File: config.mk
export PLATFORM = ihp-sg13g2
export DESIGN_NAME = imem_loader
export DESIGN_NICKNAME = d
export VERILOG_FILES = /design/src/rtl/imem_loader_pkg.sv /design/src/rtl/imem_loader_byte_to_word_assembler.sv /design/src/rtl/imem_loader.sv
export SDC_FILE = /design/constraint.sdc
export NUM_CORES = 1
export LEC_CHECK = 0
export BUFFER_PORTS_ARGS = -buffer_cell sg13g2_buf_2
export CELL_PAD_IN_SITES_DETAIL_PLACEMENT = 1
export CELL_PAD_IN_SITES_GLOBAL_PLACEMENT = 2
export CORE_ASPECT_RATIO = 2
export CORE_MARGIN = 35
export CORE_UTILIZATION = 35
export CTS_CLUSTER_SIZE = 4
export DETAILED_ROUTE_END_ITERATION = 7
export MAX_ROUTING_LAYER = Metal4
export PLACE_DENSITY = 0.73
export REMOVE_ABC_BUFFERS = 1
export SYNTH_ARGS = -nofsm -noshare
export SYNTH_HDL_FRONTEND = slang
export SYNTH_SLANG_ARGS = --single-unit
File: constraint.sdc
create_clock -name clk -period 1.4 [get_ports clk]
set_clock_uncertainty 0.15 [all_clocks]
set_input_delay 0.14 -clock clk [delete_from_list [all_inputs] [get_ports clk]]
set_output_delay 0.14 -clock clk [all_outputs]
set_load 0.02 [all_outputs]
File: src/rtl/imem_loader_pkg.sv
// Shared types and constants for the boot-time instruction-memory loader.
package imem_loader_pkg;

  localparam int unsigned BYTES_PER_WORD = 4;
  localparam int unsigned BYTE_W         = 8;
  localparam int unsigned WORD_W         = 32;

  typedef enum logic [2:0] {
    IDLE,
    LEN,
    DATA,
    CSUM,
    DONE,
    ERROR
  } state_t;

endpackage

File: src/rtl/imem_loader_byte_to_word_assembler.sv
// Packs a little-endian byte stream into 32-bit words; flags the 4th byte of each word.
module byte_to_word_assembler
  import imem_loader_pkg::*;
(
  input  logic              clk,
  input  logic              rst_n,
  input  logic              i_valid,
  input  logic [BYTE_W-1:0] i_data,
  output logic [WORD_W-1:0] o_word_c,
  output logic              o_word_valid_c
);

  localparam int unsigned      CNT_W = $clog2(BYTES_PER_WORD);
  localparam logic [CNT_W-1:0] LAST  = CNT_W'(BYTES_PER_WORD - 1);

  logic [CNT_W-1:0]         r_cnt;
  logic [WORD_W-BYTE_W-1:0] r_buf;

  // The top byte is never stored; it is taken straight from the input on the final beat.
  always_ff @(posedge clk or negedge rst_n) begin
    if (!rst_n) begin
      r_cnt <= '0;
      r_buf <= '0;
    end else if (i_valid) begin
      r_cnt <= r_cnt + CNT_W'(1);
      for (int unsigned k = 0; k < BYTES_PER_WORD - 1; k++) begin
        if (r_cnt == CNT_W'(k)) r_buf[k*BYTE_W +: BYTE_W] <= i_data;
      end
    end
  end

  assign o_word_c       = {i_data, r_buf};
  assign o_word_valid_c = i_valid && (r_cnt == LAST);

endmodule

File: src/rtl/imem_loader.sv
// Streams a length-prefixed byte image into instruction memory and holds the core in reset until done.
// Optional trailing checksum word enabled with `define IMEM_LOADER_CHECKSUM_EN.
module imem_loader
  import imem_loader_pkg::*;
#(
  parameter int unsigned DEPTH     = 12,
  parameter logic [31:0] BASE_ADDR = 32'h0000_0000,
  parameter bit          AUTOSTART = 1'b1
) (
  input  logic              clk,
  input  logic              reset,
  input  logic              start,
  input  logic [BYTE_W-1:0] s_data,
  input  logic              s_valid,
  output logic              s_ready,
  output logic [31:0]       imem_addr,
  output logic [31:0]       imem_din,
  output logic              imem_we,
  output logic              core_run,
  output logic              busy,
  output logic              done,
  output logic              error,
  output logic [DEPTH-2:0]  words_loaded
);

  localparam int unsigned WL_W      = DEPTH - 1;
  localparam int unsigned CAP_WORDS = 1 << (DEPTH - 2);
  localparam state_t      RST_STATE = AUTOSTART ? LEN : IDLE;

  state_t            r_state;
  state_t            w_next;
  logic              w_fire;
  logic [WORD_W-1:0] w_word;
  logic              w_word_valid;
  logic              w_start_ok;
  logic              w_load_len;
  logic              w_write;
  logic              w_last;
  logic [WL_W-1:0]   r_len;
`ifdef IMEM_LOADER_CHECKSUM_EN
  logic [WORD_W-1:0] r_sum;
`endif

  assign s_ready = (r_state == LEN) || (r_state == DATA) || (r_state == CSUM);
  assign w_fire  = s_valid && s_ready;
  assign w_last  = (words_loaded + WL_W'(1)) == r_len;

  byte_to_word_assembler u_asm (
    .clk            (clk),
    .rst_n          (reset),
    .i_valid        (w_fire),
    .i_data         (s_data),
    .o_word_c       (w_word),
    .o_word_valid_c (w_word_valid)
  );

  always_ff @(posedge clk or negedge reset) begin
    if (!reset) r_state <= RST_STATE;
    else        r_state <= w_next;
  end

  always_comb begin
    w_next     = r_state;
    w_start_ok = 1'b0;
    w_load_len = 1'b0;
    w_write    = 1'b0;
    case (r_state)
      IDLE, DONE, ERROR: begin
        if (start) begin
          w_next     = LEN;
          w_start_ok = 1'b1;
        end
      end
      LEN: begin
        if (w_word_valid) begin
          if ((w_word == '0) || (w_word > CAP_WORDS)) begin
            w_next = ERROR;
          end else begin
            w_next     = DATA;
            w_load_len = 1'b1;
          end
        end
      end
      DATA: begin
        if (w_word_valid) begin
          w_write = 1'b1;
`ifdef IMEM_LOADER_CHECKSUM_EN
          if (w_last) w_next = CSUM;
`else
          if (w_last) w_next = DONE;
`endif
        end
      end
`ifdef IMEM_LOADER_CHECKSUM_EN
      CSUM: begin
        if (w_word_valid) w_next = (w_word == r_sum) ? DONE : ERROR;
      end
`endif
      default: w_next = RST_STATE;
    endcase
  end

  // Write port and word count; address/data hold between writes.
  always_ff @(posedge clk or negedge reset) begin
    if (!reset) begin
      imem_we      <= 1'b0;
      imem_addr    <= BASE_ADDR;
      imem_din     <= '0;
      words_loaded <= '0;
      r_len        <= '0;
    end else begin
      imem_we <= w_write;
      if (w_write) begin
        imem_addr    <= BASE_ADDR + (32'(words_loaded) << 2);
        imem_din     <= w_word;
        words_loaded <= words_loaded + WL_W'(1);
      end else if (w_start_ok) begin
        words_loaded <= '0;
      end
      if (w_load_len) r_len <= WL_W'(w_word);
    end
  end

  // Status flags follow the state being entered so they line up with it.
  always_ff @(posedge clk or negedge reset) begin
    if (!reset) begin
      busy     <= 1'b0;
      done     <= 1'b0;
      error    <= 1'b0;
      core_run <= 1'b0;
    end else begin
      busy     <= (w_next == LEN) || (w_next == DATA) || (w_next == CSUM);
      done     <= (w_next == DONE);
      error    <= (w_next == ERROR);
      core_run <= (w_next == DONE);
    end
  end

`ifdef IMEM_LOADER_CHECKSUM_EN
  always_ff @(posedge clk or negedge reset) begin
    if (!reset) begin
      r_sum <= '0;
    end else if ((w_next == LEN) && (r_state != LEN)) begin
      r_sum <= '0;
    end else if (w_write) begin
      r_sum <= r_sum + w_word;
    end
  end
`endif

endmodule

**After elaboration in Yosys (flattened, before gate mapping)**

Cells that the tools add are included.

- Flip-flop bits (word level): 98
- Bits of input ports: 12
- Output and inout bits: 81
- Logic and storage cells: 60

- $add $sub $neg: 2
- $lt $le $gt $ge: 1
- Eq/ne operators: 14
- Mux-type cells: 15
- Reductions and logical operators: 15

Operators with widths:

| operator | number |
|---|---|
| $gt 32x11->1 const B | 1 |
| $logic_not 32->1 | 1 |
| $mux 11 | 2 |
| $mux 3 | 5 |
| $eq 3x2->1 const B | 4 |
| $eq 3x3->1 const B | 4 |
| $add 11x1->11 const B | 1 |
| $eq 11x11->1 | 1 |
| $pmux 3 s3 | 1 |
| $mux 1 | 7 |
| $eq 3x1->1 const B | 2 |
| $reduce_and 2->1 | 3 |
| $logic_or 1x1->1 | 5 |
| $eq 2x2->1 const B | 2 |
| $logic_not 3->1 | 1 |
| $reduce_or 3->1 | 1 |
| $add 2x1->2 const B | 1 |
| $eq 2x1->1 const B | 1 |
| $logic_and 1x1->1 | 2 |
| $logic_not 2->1 | 1 |
| $reduce_bool 2->1 | 1 |

**Logic depth before layout (Yosys ltp)**

Gate-level depths: netlist of the first run.

- Word-level depth: 10
- Depth in mapped cells: 8
- Depth with buffers taken out: 7

**Cells and area by module**

From an unflattened synthesis of the first run, not the netlist that was laid out.

- Cells, all modules: 380
- Area, all modules: 8,200.9 µm²

Modules (own cells, without submodules):

| module | instances | cells each | area an instance (µm²) | sequential area each (µm²) |
|---|---|---|---|---|
| imem_loader | 1 | 313 | 6,324.8 | 3,527.2 |
| byte_to_word_assembler | 1 | 67 | 1,876.1 | 1,273.7 |

**Least setup slack after synthesis of the first run**

OpenSTA, ideal clock, no wires.

- Path type: register to register
- Start point: register words_loaded[5]
- End point: register busy
- Library setup time: 0.133 ns
- Arrival time: 1.164 ns
- Data required time: 1.117 ns
- Setup slack: -0.047 ns
- Stages on the path, launching flop included: 7
- Path buffers: 0
- Clock period less this slack: 1.447 ns
- Cell sequence: dfrbpq_1 -> and4_2 -> nand3_1 -> mux2_1 -> a221oi_1 -> a21o_2 -> nand4_1

- Word-level cells in the longest chain between the ends: 8
- Elaborated cells between the ends (all ways): 10
- Those cells by class: 1 x add/sub; 4 x eq/ne; 3 x mux; 2 x reduce/logical

Ends and longest elaborated chain:

| item | RTL line | text |
|---|---|---|
| start, declared | imem_loader.sv:23 | `output logic [DEPTH-2:0] words_loaded` |
| start signal, assigned | imem_loader.sv:116 | `words_loaded <= words_loaded + WL_W'(1);` |
| $add 11x1->11 (*) | imem_loader.sv:46 | `assign w_last = (words_loaded + WL_W'(1)) == r_len;` |
| $eq 11x11->1 (*) | imem_loader.sv:46 |  |
| $mux 3 (*) | imem_loader.sv:90 | `if (w_last) w_next = DONE;` |
| $mux 3 (*) | imem_loader.sv:85 | `if (w_word_valid) begin` |
| $pmux 3 s3 (*) | imem_loader.sv:67 | `case (r_state)` |
| $eq 3x1->1 / $eq 3x2->1 (equally long branches) | imem_loader.sv:132 | `busy <= (w_next == LEN) \|\| (w_next == DATA) \|\| (w_next == CSUM);` |
| $logic_or 1x1->1 | imem_loader.sv:132 |  |
| $logic_or 1x1->1 (*) | imem_loader.sv:132 |  |
| end signal, assigned | imem_loader.sv:132 |  |
| end, declared | imem_loader.sv:20 | `output logic busy,` |

Every way passes the cells marked *; elsewhere a longest branch is shown, timed or not.
A chain may end at the register's enable or synchronous reset.

**Worst setup path after layout of the first run**

- Start point: register words_loaded[3]
- End point: register done

- Word-level cells in the longest chain between the ends: 6

Ends and longest elaborated chain:

| item | RTL line | text |
|---|---|---|
| $add 11x1->11 | imem_loader.sv:46 |  |
| $eq 11x11->1 | imem_loader.sv:46 |  |
| $mux 3 | imem_loader.sv:90 |  |
| $mux 3 | imem_loader.sv:85 |  |
| $pmux 3 s3 | imem_loader.sv:67 |  |
| $eq 3x3->1 | imem_loader.sv:133 | `done <= (w_next == DONE);` |
| end signal, assigned | imem_loader.sv:133 |  |
| end, declared | imem_loader.sv:21 | `output logic done,` |

Every way passes these cells.

==> results of run 1 <==
repair_timing:
| action | in CTS | in global routing |
|---|---|---|
| hold buffers | 4 | 1 |
| gates cloned | 0 | 0 |
| endpoints found under the setup margin | 35 | 33 |
| hold endpoints to repair | 7 | 2 |
| pin swaps | 12 | 5 |
| gates resized for setup | 17 | 17 |
| setup buffers | 6 | 4 |
worst max-delay path: stages (launching register included):
cell      delay, ns
dfrbpq_2       0.20
buf_2          0.08
xor2_1         0.15
nand3_1        0.12
mux2_1         0.15
a221oi_1       0.19
buf_2          0.13
a221oi_1       0.07
buf_2          0.12
a21oi_2        0.05
synth_stat cells:
cell,n
buf_8,3
nor3_1,4
mux2_2,2
a221oi_1,4
or2_1,2
dfrbpq_1,98
xor2_1,4
nand2_1,13
tielo,1
xnor2_1,8
buf_1,30
o21ai_1,15
nor2_1,10
inv_1,8
buf_4,1
and4_2,1
nand2b_1,7
a21o_1,3
a21o_2,1
and3_1,2
and4_1,2
and2_1,5
nor4_2,1
nand3_1,9
or3_1,3
nor4_1,6
buf_2,5
mux2_1,79
nor2b_1,5
a21oi_1,12
nand3b_1,5
a22oi_1,4
nor2_2,1
or4_1,3
nand4_1,2
layer usage:
| layer | vias to the layer above | wire, um | GRT usage, % |
|---|---|---|---|
| Metal1 | 1699 | - | - |
| Metal2 | 1548 | 10800 | 13.7 |
| Metal3 | 30 | 8020 | 7.67 |
| Metal4 | 0 | 195 | 0 |
| Metal5 | - | 0 | - |
cells by family (layout without fill, tap and decap cells):
logic type | after synthesis | after routing | synth area share, %
compound gates | 39 | 39 | 4.96
xor+xnor | 12 | 12 | 2.17
buf+inv | 47 | 222 | 4.87
flops | 98 | 98 | 59.7
mux | 81 | 81 | 18.3
other cells | 1 | 21 | 0.0903
simple gates | 81 | 81 | 9.86
power by group through the flow:
stage | combinational [mW] | clock [mW] | sequential (mW)
floorplan | 0.486 | 0 | 4.61
global placement | 1.04 | 0 | 4.60
detailed placement | 1.06 | 0 | 4.61
CTS | 1.09 | 2.65 | 4.58
global route | 1.20 | 2.76 | 4.63
finish | 1.09 | 2.60 | 4.60
final cells by class:
type	count	area (um^2)
Sequential cell	98	4820
Timing Repair Buffer	183	1700
Tie cell	21	152
Clock buffer	17	749
Multi-Input combinational cell	213	2930
Inverter	8	43.5
Clock inverter	14	76.2
Fill cell	1456	11800
registers in the layout (all words and copies together), names as in the netlist:
name and cells:
r_state 3, busy 1, r_len 11, imem_addr 11
u_asm.r_buf 24, u_asm.r_cnt 2, done 1, imem_din 32
words_loaded 11, error 1, imem_we 1
worst min-delay path by stage:
stage,startpoint,to,slack (ns),depth (start not counted)
global placement,imem_addr[2]$_DFFE_PN0P_,imem_addr[2]$_DFFE_PN0P_,0.13,2
floorplan,reset,busy$_DFF_PN0_,0.09,0
detailed placement,imem_addr[2]$_DFFE_PN0P_,imem_addr[2]$_DFFE_PN0P_,0.14,2
finish,s_data[7],u_asm.r_buf[15]$_DFFE_PN0P_,0.05,3
global route,s_data[2],u_asm.r_buf[18]$_DFFE_PN0P_,0.005,3
CTS,s_data[4],imem_din[28]$_DFFE_PN0P_,0.008,3
per-stage QoR:
step / worst slack, ns / hold WS, ns / TNS, ns / instances / utilization, %
floorplan: -0.993 / 0.0870 / -28.13 / 340 / -
global placement: -0.183 / 0.128 / -2.99 / 512 / 42.1
detailed placement: -0.165 / 0.135 / -3.03 / 512 / 42.1
CTS: -0.0798 / 0.00778 / -0.466 / 550 / 46.5
global route: -0.251 / 0.00516 / -2.04 / 554 / 47.0
finish: -0.127 / 0.0460 / -0.573 / 554 / 47.0
cell usage in the layout, fill, tap and decap left out, types with 2 or more instances in the layout:
master,count
dfrbpq_1,89
buf_2,89
mux2_1,79
buf_1,75
inv_1,22
tielo,21
buf_16,16
o21ai_1,15
nand2_1,12
nor2_1,10
a21oi_1,10
nand3_1,9
dfrbpq_2,9
xnor2_1,8
buf_8,8
nand2b_1,7
buf_4,7
nor4_2,6
nand3b_1,5
nor2b_1,5
dlygate4sd3_1,5
xor2_1,4
a221oi_1,4
and2_1,4
a22oi_1,4
or4_1,3
or3_1,3
a21o_1,3
nor3_1,2
nand4_1,2
and4_2,2
nor3_2,2
or2_1,2
a21oi_2,2
mux2_2,2
==> results by group, run 1 <==
Synthesis
  – Sequential area share after synthesis: 59.7%
  – Synthesized area: 8040 um^2
  – Synth warnings: 1
  – Register bit total from synthesis: 98
  – Ranking of synthesized cells by area: dfrbpq_1 (60%), mux2_1 (18%), buf_1 (2.7%)
  – Syn_area_per_cell: 22.4 um^2
  – Top cell type's share of synthesized area: 59.7%
  – Synth Instances: 359
  – Synth area leader: dfrbpq_1
  – Post-synth cell types: 35

Timing
  – Fin. Hold Viols: 0
  – Actual slew at the worst max-slew pin: 0.238 ns
  – Crit path time final: 1.53 ns
  – Max Freq: 655 MHz
  – Max-slew headroom: 90.5%
  – Final Max Slew Viols: 0
  – Fin crit share: 109%
  – Max-fanout violation count: 1
  – RSZ-0062 raised after global routing: yes
  – # setup viols final: 7
  – Final worst slack: -0.127 ns

Power
  – PwrDens: 792 nW/um^2
  – Sw frac: 19.3%
  – Switching pwr: 1.60 mW
  – Internal: 6.70 mW
  – Clock Power Share: 31.3%
  – Pleak: 763 nW
  – Total power: 8.29 mW
  – Reg power frac: 55.5%
  – Max VDD drop: 0.0182 V
  – Comb pwr share: 13.2%

Clock network
  – Clock transition at the registers of the reported paths: 0.03 ns
  – CTS tree: done
  – CTS root buffer: buf_8
  – Bufs on Longest Clock Path: 2
  – CTS Sinks: 98
  – Total CTS buffers: 17
  – # H-tree levels: 4
  – Clk Latency, worst-skew pair: 0.30 ns

Detailed routing
  – Routed length per placed instance: 34.4 um
  – Pre-antenna DRT Iters: 4
  – Starting DRC count in detailed routing: 117
  – Via density: 5.92
  – # DRC: 0
  – Final wirelength: 19000 um
  – Vias: 3277
  – Post-DRT Antenna Nets: 0

Status
  – Status: finished, violations left
  – Failing checks: max-fanout violations, negative setup slack

Critical path
  – R2R setup slack: -0.13 ns
  – Worst Setup End Kind: flip-flop
  – Critical path class: reg -> reg
  – CP Data Arrival Time: 1.55 ns
  – Worst reg2reg path depth: 9
  – WP data required: 1.43 ns
  – Crit path launch: words_loaded[3]$_DFFE_PN0P_
  – CP Max Fanout: 5
  – Crit path to: done$_DFF_PN0_
  – Worst r2r src: words_loaded[3]$_DFFE_PN0P_
  – Crit start category: flip-flop
  – RR Endpoint: done$_DFF_PN0_

Placement
  – Routability cong.: 0.657
  – Dpl cell area: 9360 um^2
  – Port Buf Inserts: 71
  – Post-DP HPWL: 15200 um

Finish
  – Post-route design area: 10500 um^2
  – Final net count: 554
  – Antenna Cells: 0
  – Layout cell share with drive strength beyond 1: 26.7%
  – Area grow syn2layout: 30.2%

Global routing
  – Number of global-route vias before repair: 3612
  – Gr ovfl total: 0
  – First-pass GRT wire length: 28300 um
  – Largest net degree at the start of global routing: 17
  – GR Util All Layers: 7.16%
  – Antenna violations before repair: 0

Hold path
  – Hold crit path type: in -> reg

Die
  – Starting Density: 36.1%
  – Die width: 177 um
  – Die Ht: 284 um
  – DIE AREA: 50400 um^2
  – Tap Count: 0
  – CORE AREA: 22300 um^2
  – Num rows: 55
  – Boundary Pins: 93

Flow run
  – Max-cap violations: 0
Power figures use the tool's default switching activity.
==> run 2, diff against run 1 <==
Settings changed: ABC_AREA set to 1, CORE_UTILIZATION 35 to 33, PLACE_DENSITY 0.73 to not set, PLACE_DENSITY_LB_ADDON set to 0.25, SETUP_SLACK_MARGIN set to 0.3.
==> run 2 against run 1 <==
The flow still finishes with violations (max-fanout violations, negative setup slack). Core utilization up 2.9 points. Wire length up 6.7%. Global-route usage about the same. Worst setup slack worse by 0.36 ns. Area after synthesis down 2.6%. Count of clock-buffer cells in the layout unchanged. Register-to-register slack worse by 0.36 ns. Critical path depth up 8. Critical endpoint is now words_loaded[8]$_DFFE_PN0P_. Highest routed layer unchanged.
==> results by group, run 2 <==
Die
  – Starting Density: 34.1% (-2.0 points)
  – Die Ht: 288 um (+1.2%)
  – DIE AREA: 51500 um^2 (+2.2%)
  – Tap Count: 0 (unchanged)
  – Die width: 179 um (+0.98%)
  – CORE AREA: 23000 um^2 (+3.2%)
  – Num rows: 56 (+1.8%)
  – Boundary Pins: 93 (unchanged)

Critical path
  – WP data required: 1.42 ns (about the same)
  – CP Data Arrival Time: 1.91 ns (+0.36 ns)
  – RR Endpoint: words_loaded[8]$_DFFE_PN0P_
  – CP Max Fanout: 3 (-2)
  – Worst Setup End Kind: flip-flop
  – Crit start category: flip-flop
  – Worst r2r src: words_loaded[1]$_DFFE_PN0P_
  – Critical path class: reg -> reg
  – Worst reg2reg path depth: 17 (+8)
  – R2R setup slack: -0.49 ns (-0.36 ns)

Detailed routing
  – Routed length per placed instance: 27.7 um (-19%)
  – Final wirelength: 20300 um (+6.7%)
  – Via density: 5.38 (-9.0%)
  – Vias: 3945 (+20%)
  – Metal2 WL: 11600 um (+6.7%)
  – Metal4 wire length: 632 um (+220%)
  – Post-DRT Antenna Nets: 0 (unchanged)
  – Metal3 routed WL: 8130 um (+1.3%)
  – Pre-antenna DRT Iters: 4 (unchanged)
  – # DRC: 0 (unchanged)
  – Starting DRC count in detailed routing: 180 (+54%)

Timing
  – Actual slew at the worst max-slew pin: 0.243 ns (+0.00488 ns)
  – Max-fanout violation count: 1 (unchanged)
  – Final worst slack: -0.490 ns (-0.362 ns)
  – Fin crit share: 135% (+26 points)
  – Final Max Slew Viols: 0 (unchanged)
  – RSZ-0062 raised after global routing: yes
  – Max Freq: 529 MHz (-19%)
  – # setup viols final: 39 (+32)
  – Crit path time final: 1.89 ns (+0.362 ns)
  – Fin. Hold Viols: 0 (unchanged)
  – Max-slew headroom: 90.3% (-0.19 points)

Finish
  – Area grow syn2layout: 46.5%
  – Final net count: 733 (+32%)
  – Most flops, register: imem_din
  – Max FFs per register: 32 (unchanged)
  – Most common cell after layout, fill and taps aside: buf_1
  – Most frequent cells in the layout: buf_1 (130), buf_2 (97), nand2_1 (92), dfrbpq_1 (92), o21ai_1 (77)
  – Largest regs: imem_din (32), u_asm.r_buf (24)
  – Layout cell share with drive strength beyond 1: 28.2% (+1.5 points)
  – Post-layout instance count excluding filler cells: 733 (+32%)
  – Post-route design area: 11500 um^2 (+9.6%)
  – Fillers: 1565 (+7.5%)
  – Antenna Cells: 0 (unchanged)

Hold path
  – Hold Path Sink: u_asm.r_buf[14]$_DFFE_PN0P_
  – Hold crit path type: in -> reg
  – Hold_sp: s_data[6]
  – Hold Path Depth: 4 (+1)

Placement
  – Post-DP HPWL: 15500 um (+1.6%)
  – Dpl cell area: 9610 um^2 (+2.7%)
  – Placed insts: 658 (+29%)
  – Routability cong.: 0.647 (-1.5%)
  – Port Buf Inserts: 71 (unchanged)

Power
  – Max VDD drop: 0.0146 V (-20%)
  – Pleak: 731 nW (-4.3%)
  – PwrDens: 730 nW/um^2 (-7.9%)
  – Total power: 8.37 mW (+0.92%)

Synthesis
  – Synth warnings: 1 (unchanged)
  – Post-synth cell types: 27 (-23%)
  – Top FF cell, synth: dfrbpq_1
  – Synth area leader: dfrbpq_1
  – Sequential area share after synthesis: 61.3% (+1.6 points)
  – Most common cell in the synthesized netlist: nand2_1
  – Commonest cells post-synth: nand2_1 (117), dfrbpq_1 (98), o21ai_1 (77)
  – Ranking of synthesized cells by area: dfrbpq_1 (61%), nand2_1 (11%), o21ai_1 (8.9%)
  – Register bit total from synthesis: 98 (unchanged)
  – Synth Instances: 456 (+27%)
  – Top cell type's share of synthesized area: 61.3% (+1.6 points)
  – Synthesized area: 7830 um^2 (-2.6%)
  – Syn_area_per_cell: 17.2 um^2 (-23%)

Clock network
  – Clock transition at the registers of the reported paths: 0.03 ns (about the same)
  – CTS tree: done
  – CTS Sinks: 98 (unchanged)
  – Bufs on Longest Clock Path: 2 (unchanged)
  – CTS root buffer: buf_8
  – Total CTS buffers: 17 (unchanged)
  – # H-tree levels: 4 (unchanged)
  – Clk Latency, worst-skew pair: 0.30 ns (about the same)

Global routing
  – First-pass GRT wire length: 29200 um (+3.2%)
  – Antenna violations before repair: 0 (unchanged)
  – Gr ovfl total: 0 (unchanged)
  – Largest net degree at the start of global routing: 17 (unchanged)
  – GR Util All Layers: 7.17% (+0.011 points)
  – Number of global-route vias before repair: 4066 (+13%)

Status
  – Failing checks: max-fanout violations, negative setup slack
  – Status: finished, violations left

Flow run
  – Max-cap violations: 0 (unchanged)
-- run 2: changes by cell type in the layout (fill, tap and decap cells not counted), sizes merged, moves of 5 or more --
cell | before | now
o21ai | 15 | 77
mux2 | 81 | 12
buf | 195 | 279
a21oi | 12 | 5
nand4 | 2 | 7
nand3 | 9 | 15
nand2 | 13 | 119
inv | 22 | 61
and2 | 5 | 0
-- run 2: area by class of cell --
class                   count  area (um^2)  share of cell area (%)
flip-flops and latches     98         4810                    41.9
repair buffers            263         2800                    24.4
multi-input cells         273         2600                    22.7
clock buffers              17          749                    6.53
inverters                  47          281                    2.45
tie cells                  21          152                    1.33
clock inverters            14         76.2                   0.664
-- run 2: worst max path at each step --
stage                                            from  slack, ns                      endpoint
after detailed placement  words_loaded[0]$_DFFE_PN0P_      -0.41          r_state[2]$_DFF_PN0_
final                     words_loaded[1]$_DFFE_PN0P_      -0.49   words_loaded[8]$_DFFE_PN0P_
after global placement    words_loaded[2]$_DFFE_PN0P_      -0.28          r_state[2]$_DFF_PN0_
after floorplan                  r_state[1]$_DFF_PN0_      -1.32  words_loaded[10]$_DFFE_PN0P_
after global routing      words_loaded[0]$_DFFE_PN0P_      -0.60          r_state[2]$_DFF_PN0_
after CTS                 words_loaded[0]$_DFFE_PN0P_      -0.37          r_state[2]$_DFF_PN0_
-- run 2: report_power, final --
| group | switching (mW) | internal [mW] | total [mW] |
|---|---|---|---|
| Sequential | 0.133 | 4.31 | 4.45 |
| Combinational | 0.750 | 0.572 | 1.32 |
| Clock | 0.860 | 1.74 | 2.60 |
-- run 2: cell families after synthesis --
| logic type | Yosys count | share of synthesized area (%) |
|---|---|---|
| flip-flops | 98 | 61.3 |
| XOR/XNOR | 9 | 1.67 |
| AO/OA/AOI/OAI | 84 | 9.80 |
| AND/OR/NAND/NOR | 168 | 17.3 |
| other | 1 | 0.0927 |
| buffers and inverters | 84 | 7.00 |
| multiplexers | 12 | 2.78 |
-- run 2: per-layer routing --
layer   part of all wire (%)  GRT usage (%)
Metal2                    57           13.8
Metal3                    40           7.55
Metal4                   3.1         0.0690
Metal5                     0              -
-- run 2: per-stage QoR --
stage,worst slack (ns),setup TNS [ns],utilization (%),hold slack [ns]
after CTS,-0.369,-5.69,46.9,-0.00277
after global placement,-0.280,-4.11,41.8,0.126
after detailed placement,-0.408,-6.47,41.8,0.129
after global routing,-0.601,-11.38,50.0,0.0185
after floorplan,-1.32,-73.81,-,0.0870
final,-0.490,-4.53,50.0,0.0252
-- run 2: critical path, stage by stage, from the launching register on --
cell and delay [ns]:
dfrbpq_2 0.20, buf_2 0.08, nand3_1 0.11, nor3_1 0.12
buf_2 0.11, nand4_1 0.12, nand2_1 0.08, buf_2 0.09
nand2_2 0.06, buf_1 0.07, buf_1 0.06, buf_1 0.06
buf_1 0.06, buf_1 0.07, buf_2 0.08, buf_2 0.08
buf_1 0.07, o21ai_1 0.07
-- run 2: repair_timing --
item,4_1_cts,5_1_grt
gates resized for setup,39,77
endpoints found under the hold margin,2,0
setup endpoints to repair,98,123
pin swaps,9,26
hold buffers,1,0
setup buffers,20,23
==> run 3, diff against run 2 <==
Settings changed: CORE_MARGIN 35 to not set, PLACE_DENSITY set to 0.83, PLACE_DENSITY_LB_ADDON 0.25 to not set.
==> run 3 against run 2 <==
Power is essentially flat. The run still ends with max-fanout violations, negative setup slack unresolved. Count of clock-buffer cells in the layout is the same. Maximum frequency grew 6.8%. Die area shrank 29%. Combinational power shrank 3%. First-iteration DRC count grew 5.6%.
==> results by group, run 3 (synthesized netlist as in run 2, its figures left out) <==
Detailed routing
  – Starting DRC count in detailed routing: 190 (+5.6%)
  – Metal4 wire length: 368 um (-42%)
  – Metal2 WL: 11600 um (+0.37%)
  – Post-DRT Antenna Nets: 0 (unchanged)
  – # DRC: 0 (unchanged)
  – Pre-antenna DRT Iters: 4 (unchanged)
  – Final wirelength: 18800 um (-7.3%)
  – Routed length per placed instance: 27.0 um (-2.7%)
  – Metal3 routed WL: 6860 um (-16%)
  – Via density: 5.56 (+3.3%)
  – Vias: 3879 (-1.7%)

Global routing
  – Antenna violations before repair: 0 (unchanged)
  – Gr ovfl total: 0 (unchanged)
  – Metal2 Use GR: 18.5% (+4.7 points)
  – GR peak layer: Metal2
  – GR Util Metal3: 8.80% (+1.3 points)
  – Number of global-route vias before repair: 4004 (-1.5%)
  – Metal4 usage: 0% (-0.069 points)
  – GR Util All Layers: 9.09% (+1.9 points)
  – First-pass GRT wire length: 27000 um (-7.5%)
  – Largest net degree at the start of global routing: 17 (unchanged)

Finish
  – Area grow syn2layout: 46.0%
  – Fillers: 1577 (+0.77%)
  – Layout cell share with drive strength beyond 1: 27.8% (-0.45 points)
  – Most flops, register: imem_din
  – Final net count: 698 (-4.8%)
  – Largest regs: imem_din (32), u_asm.r_buf (24)
  – Most common cell after layout, fill and taps aside: buf_1
  – Final Util: 48.9% (-1.1 points)
  – Antenna Cells: 0 (unchanged)
  – Most frequent cells in the layout: buf_1 (105), dfrbpq_1 (93), nand2_1 (92)
  – Max FFs per register: 32 (unchanged)

Clock network
  – CTS root buffer: buf_8
  – Bufs on Longest Clock Path: 2 (unchanged)
  – CTS tree: done
  – # H-tree levels: 4 (unchanged)
  – Clock transition at the registers of the reported paths: 0.03 ns (about the same)
  – Total CTS buffers: 17 (unchanged)
  – Clk Latency, worst-skew pair: 0.29 ns (about the same)
  – CTS Sinks: 98 (unchanged)

Power
  – Sw frac: 21.1% (+0.32 points)
  – Max VDD drop: 0.00877 V (-40%)
  – Pleak: 769 nW (+5.2%)
  – Internal: 6.59 mW (-0.51%)
  – Reg power frac: 53.6% (+0.5 points)
  – Comb pwr share: 15.3% (-0.5 points)
  – PwrDens: 732 nW/um^2 (+0.28%)
  – Clock Power Share: 31.2% (about the same)
  – Switching pwr: 1.77 mW (+1.4%)

Timing
  – Max-slew headroom: 90.2% (-0.13 points)
  – Final worst slack: -0.370 ns (+0.120 ns)
  – Crit path time final: 1.77 ns (-0.120 ns)
  – Actual slew at the worst max-slew pin: 0.246 ns (+0.00332 ns)
  – Max-fanout violation count: 1 (unchanged)
  – # setup viols final: 19 (-51%)
  – Final Max Slew Viols: 0 (unchanged)
  – Fin crit share: 126% (-8.5 points)
  – RSZ-0062 raised after global routing: yes
  – Fin. Hold Viols: 0 (unchanged)
  – Max Freq: 565 MHz (+6.8%)

Critical path
  – WP data required: 1.43 ns (about the same)
  – CP max stage delay: 0.21 ns (about the same)
  – Bufs and invs on worst path: 1 (-10)
  – CP Max Fanout: 5 (+2)
  – Cells along the critical path: nand2_2, nor3_2, nand3_1, nor2b_2, nand4_1, buf_2, nand2_2, nand2b_2, nand2_2, nor2b_2, nand3_1, a21oi_2, nand2_2
  – Worst Setup End Kind: flip-flop
  – Critical path class: reg -> reg
  – CP dominant cell by count: nand2_2
  – Worst path slowest cell: dfrbpq_2
  – Largest delay share family, worst path: simple AND/OR/NAND/NOR gates
  – CP Data Arrival Time: 1.80 ns (-0.11 ns)
  – Crit start category: flip-flop

Flow run
  – Max-cap violations: 0 (unchanged)

Status
  – Status: finished, violations left
  – Failing checks: max-fanout violations, negative setup slack

Placement
  – Port Buf Inserts: 71 (unchanged)
  – Routability cong.: 0.635 (-1.8%)
  – Post-Place Worst Slack: -0.401 ns (+0.00737 ns)
  – Post-DP HPWL: 13800 um (-11%)

Die
  – DIE AREA: 36400 um^2 (-29%)
  – Die Ht: 253 um (-12%)
  – Tap Count: 0 (unchanged)
  – Starting Density: 33.5% (-0.60 points)
  – Boundary Pins: 93 (unchanged)
  – CORE AREA: 23400 um^2 (+1.8%)
  – Num rows: 57 (+1.8%)
  – Die width: 144 um (-20%)

Hold path
  – Hold crit path type: in -> reg
## run 3: changes by cell type in the layout (fill, tap and decap cells not counted), sizes merged
cell | before | now
buf | 279 | 241
dlygate4sd3 | 1 | 4
## run 3: timing repair
action | 4_1_cts | 5_1_grt
pin swaps | 11 | 22
hold buffers | 4 | 0
endpoints found under the setup margin | 97 | 102
hold endpoints to repair | 12 | 0
setup buffers | 9 | 16
gates resized for setup | 35 | 90
## run 3: area by class of cell
type / count / area (um^2) / share of cell area [%]
Sequential cell: 98 / 4810 / 42.1
Timing Repair Buffer: 228 / 2740 / 24.0
Multi-Input combinational cell: 273 / 2620 / 22.9
Clock buffer: 17 / 749 / 6.56
Inverter: 47 / 278 / 2.43
Tie cell: 21 / 152 / 1.33
Clock inverter: 14 / 76.2 / 0.667
## run 3: path summary, 6_finish.rpt
check / startpoint / to / slack, ns / depth (start not counted)
max in group asynchronous: reset / r_len[2]$_DFFE_PN0P_ / 0.37 / 4
worst min register to register: imem_addr[7]$_DFFE_PN0P_ / imem_addr[7]$_DFFE_PN0P_ / 0.14 / 2
worst max-delay path: words_loaded[0]$_DFFE_PN0P_ / busy$_DFF_PN0_ / -0.37 / 13
min in group asynchronous: reset / imem_din[11]$_DFFE_PN0P_ / 0.31 / 2
worst min-delay path: s_data[3] / u_asm.r_buf[3]$_DFFE_PN0P_ / 0.02 / 3
worst max register to register: words_loaded[0]$_DFFE_PN0P_ / busy$_DFF_PN0_ / -0.37 / 13
## run 3: worst reg2reg max path: cells and delay by family (launching register included)
kind            cells  stage delay (ns)
simple gates       11             1.03
flops               1             0.21
compound gates      1             0.12
buf+inv             1             0.13
## run 3: through the flow
stage,instance area (um^2),power [mW],TNS [ns],std cells,hold slack [ns]
2_1_floorplan,7680,4.95,-73.81,439,0.0870
3_3_place_gp,9410,5.40,-3.35,638,0.127
3_5_place_dp,9410,5.48,-4.72,638,0.130
4_1_cts,10500,8.20,-3.43,682,0.00431
5_1_grt,11400,8.68,-9.05,698,0.0104
6_report,11400,8.36,-3.74,698,0.0226
## run 3: layer usage
metal   share of wire (%)  up-vias
Metal4                2.0        0
Metal2                 62     1814
Metal1                  -     2010
Metal5                  0        -
Metal3                 36       55
## run 3: power by group through the flow
stage	Sequential [mW]	Combinational, mW	Clock, mW
after global routing	4.51	1.40	2.77
final	4.48	1.28	2.61
after CTS	4.47	1.08	2.65
after detailed placement	4.49	0.989	0
after global placement	4.47	0.930	0
after floorplan	4.48	0.470	0
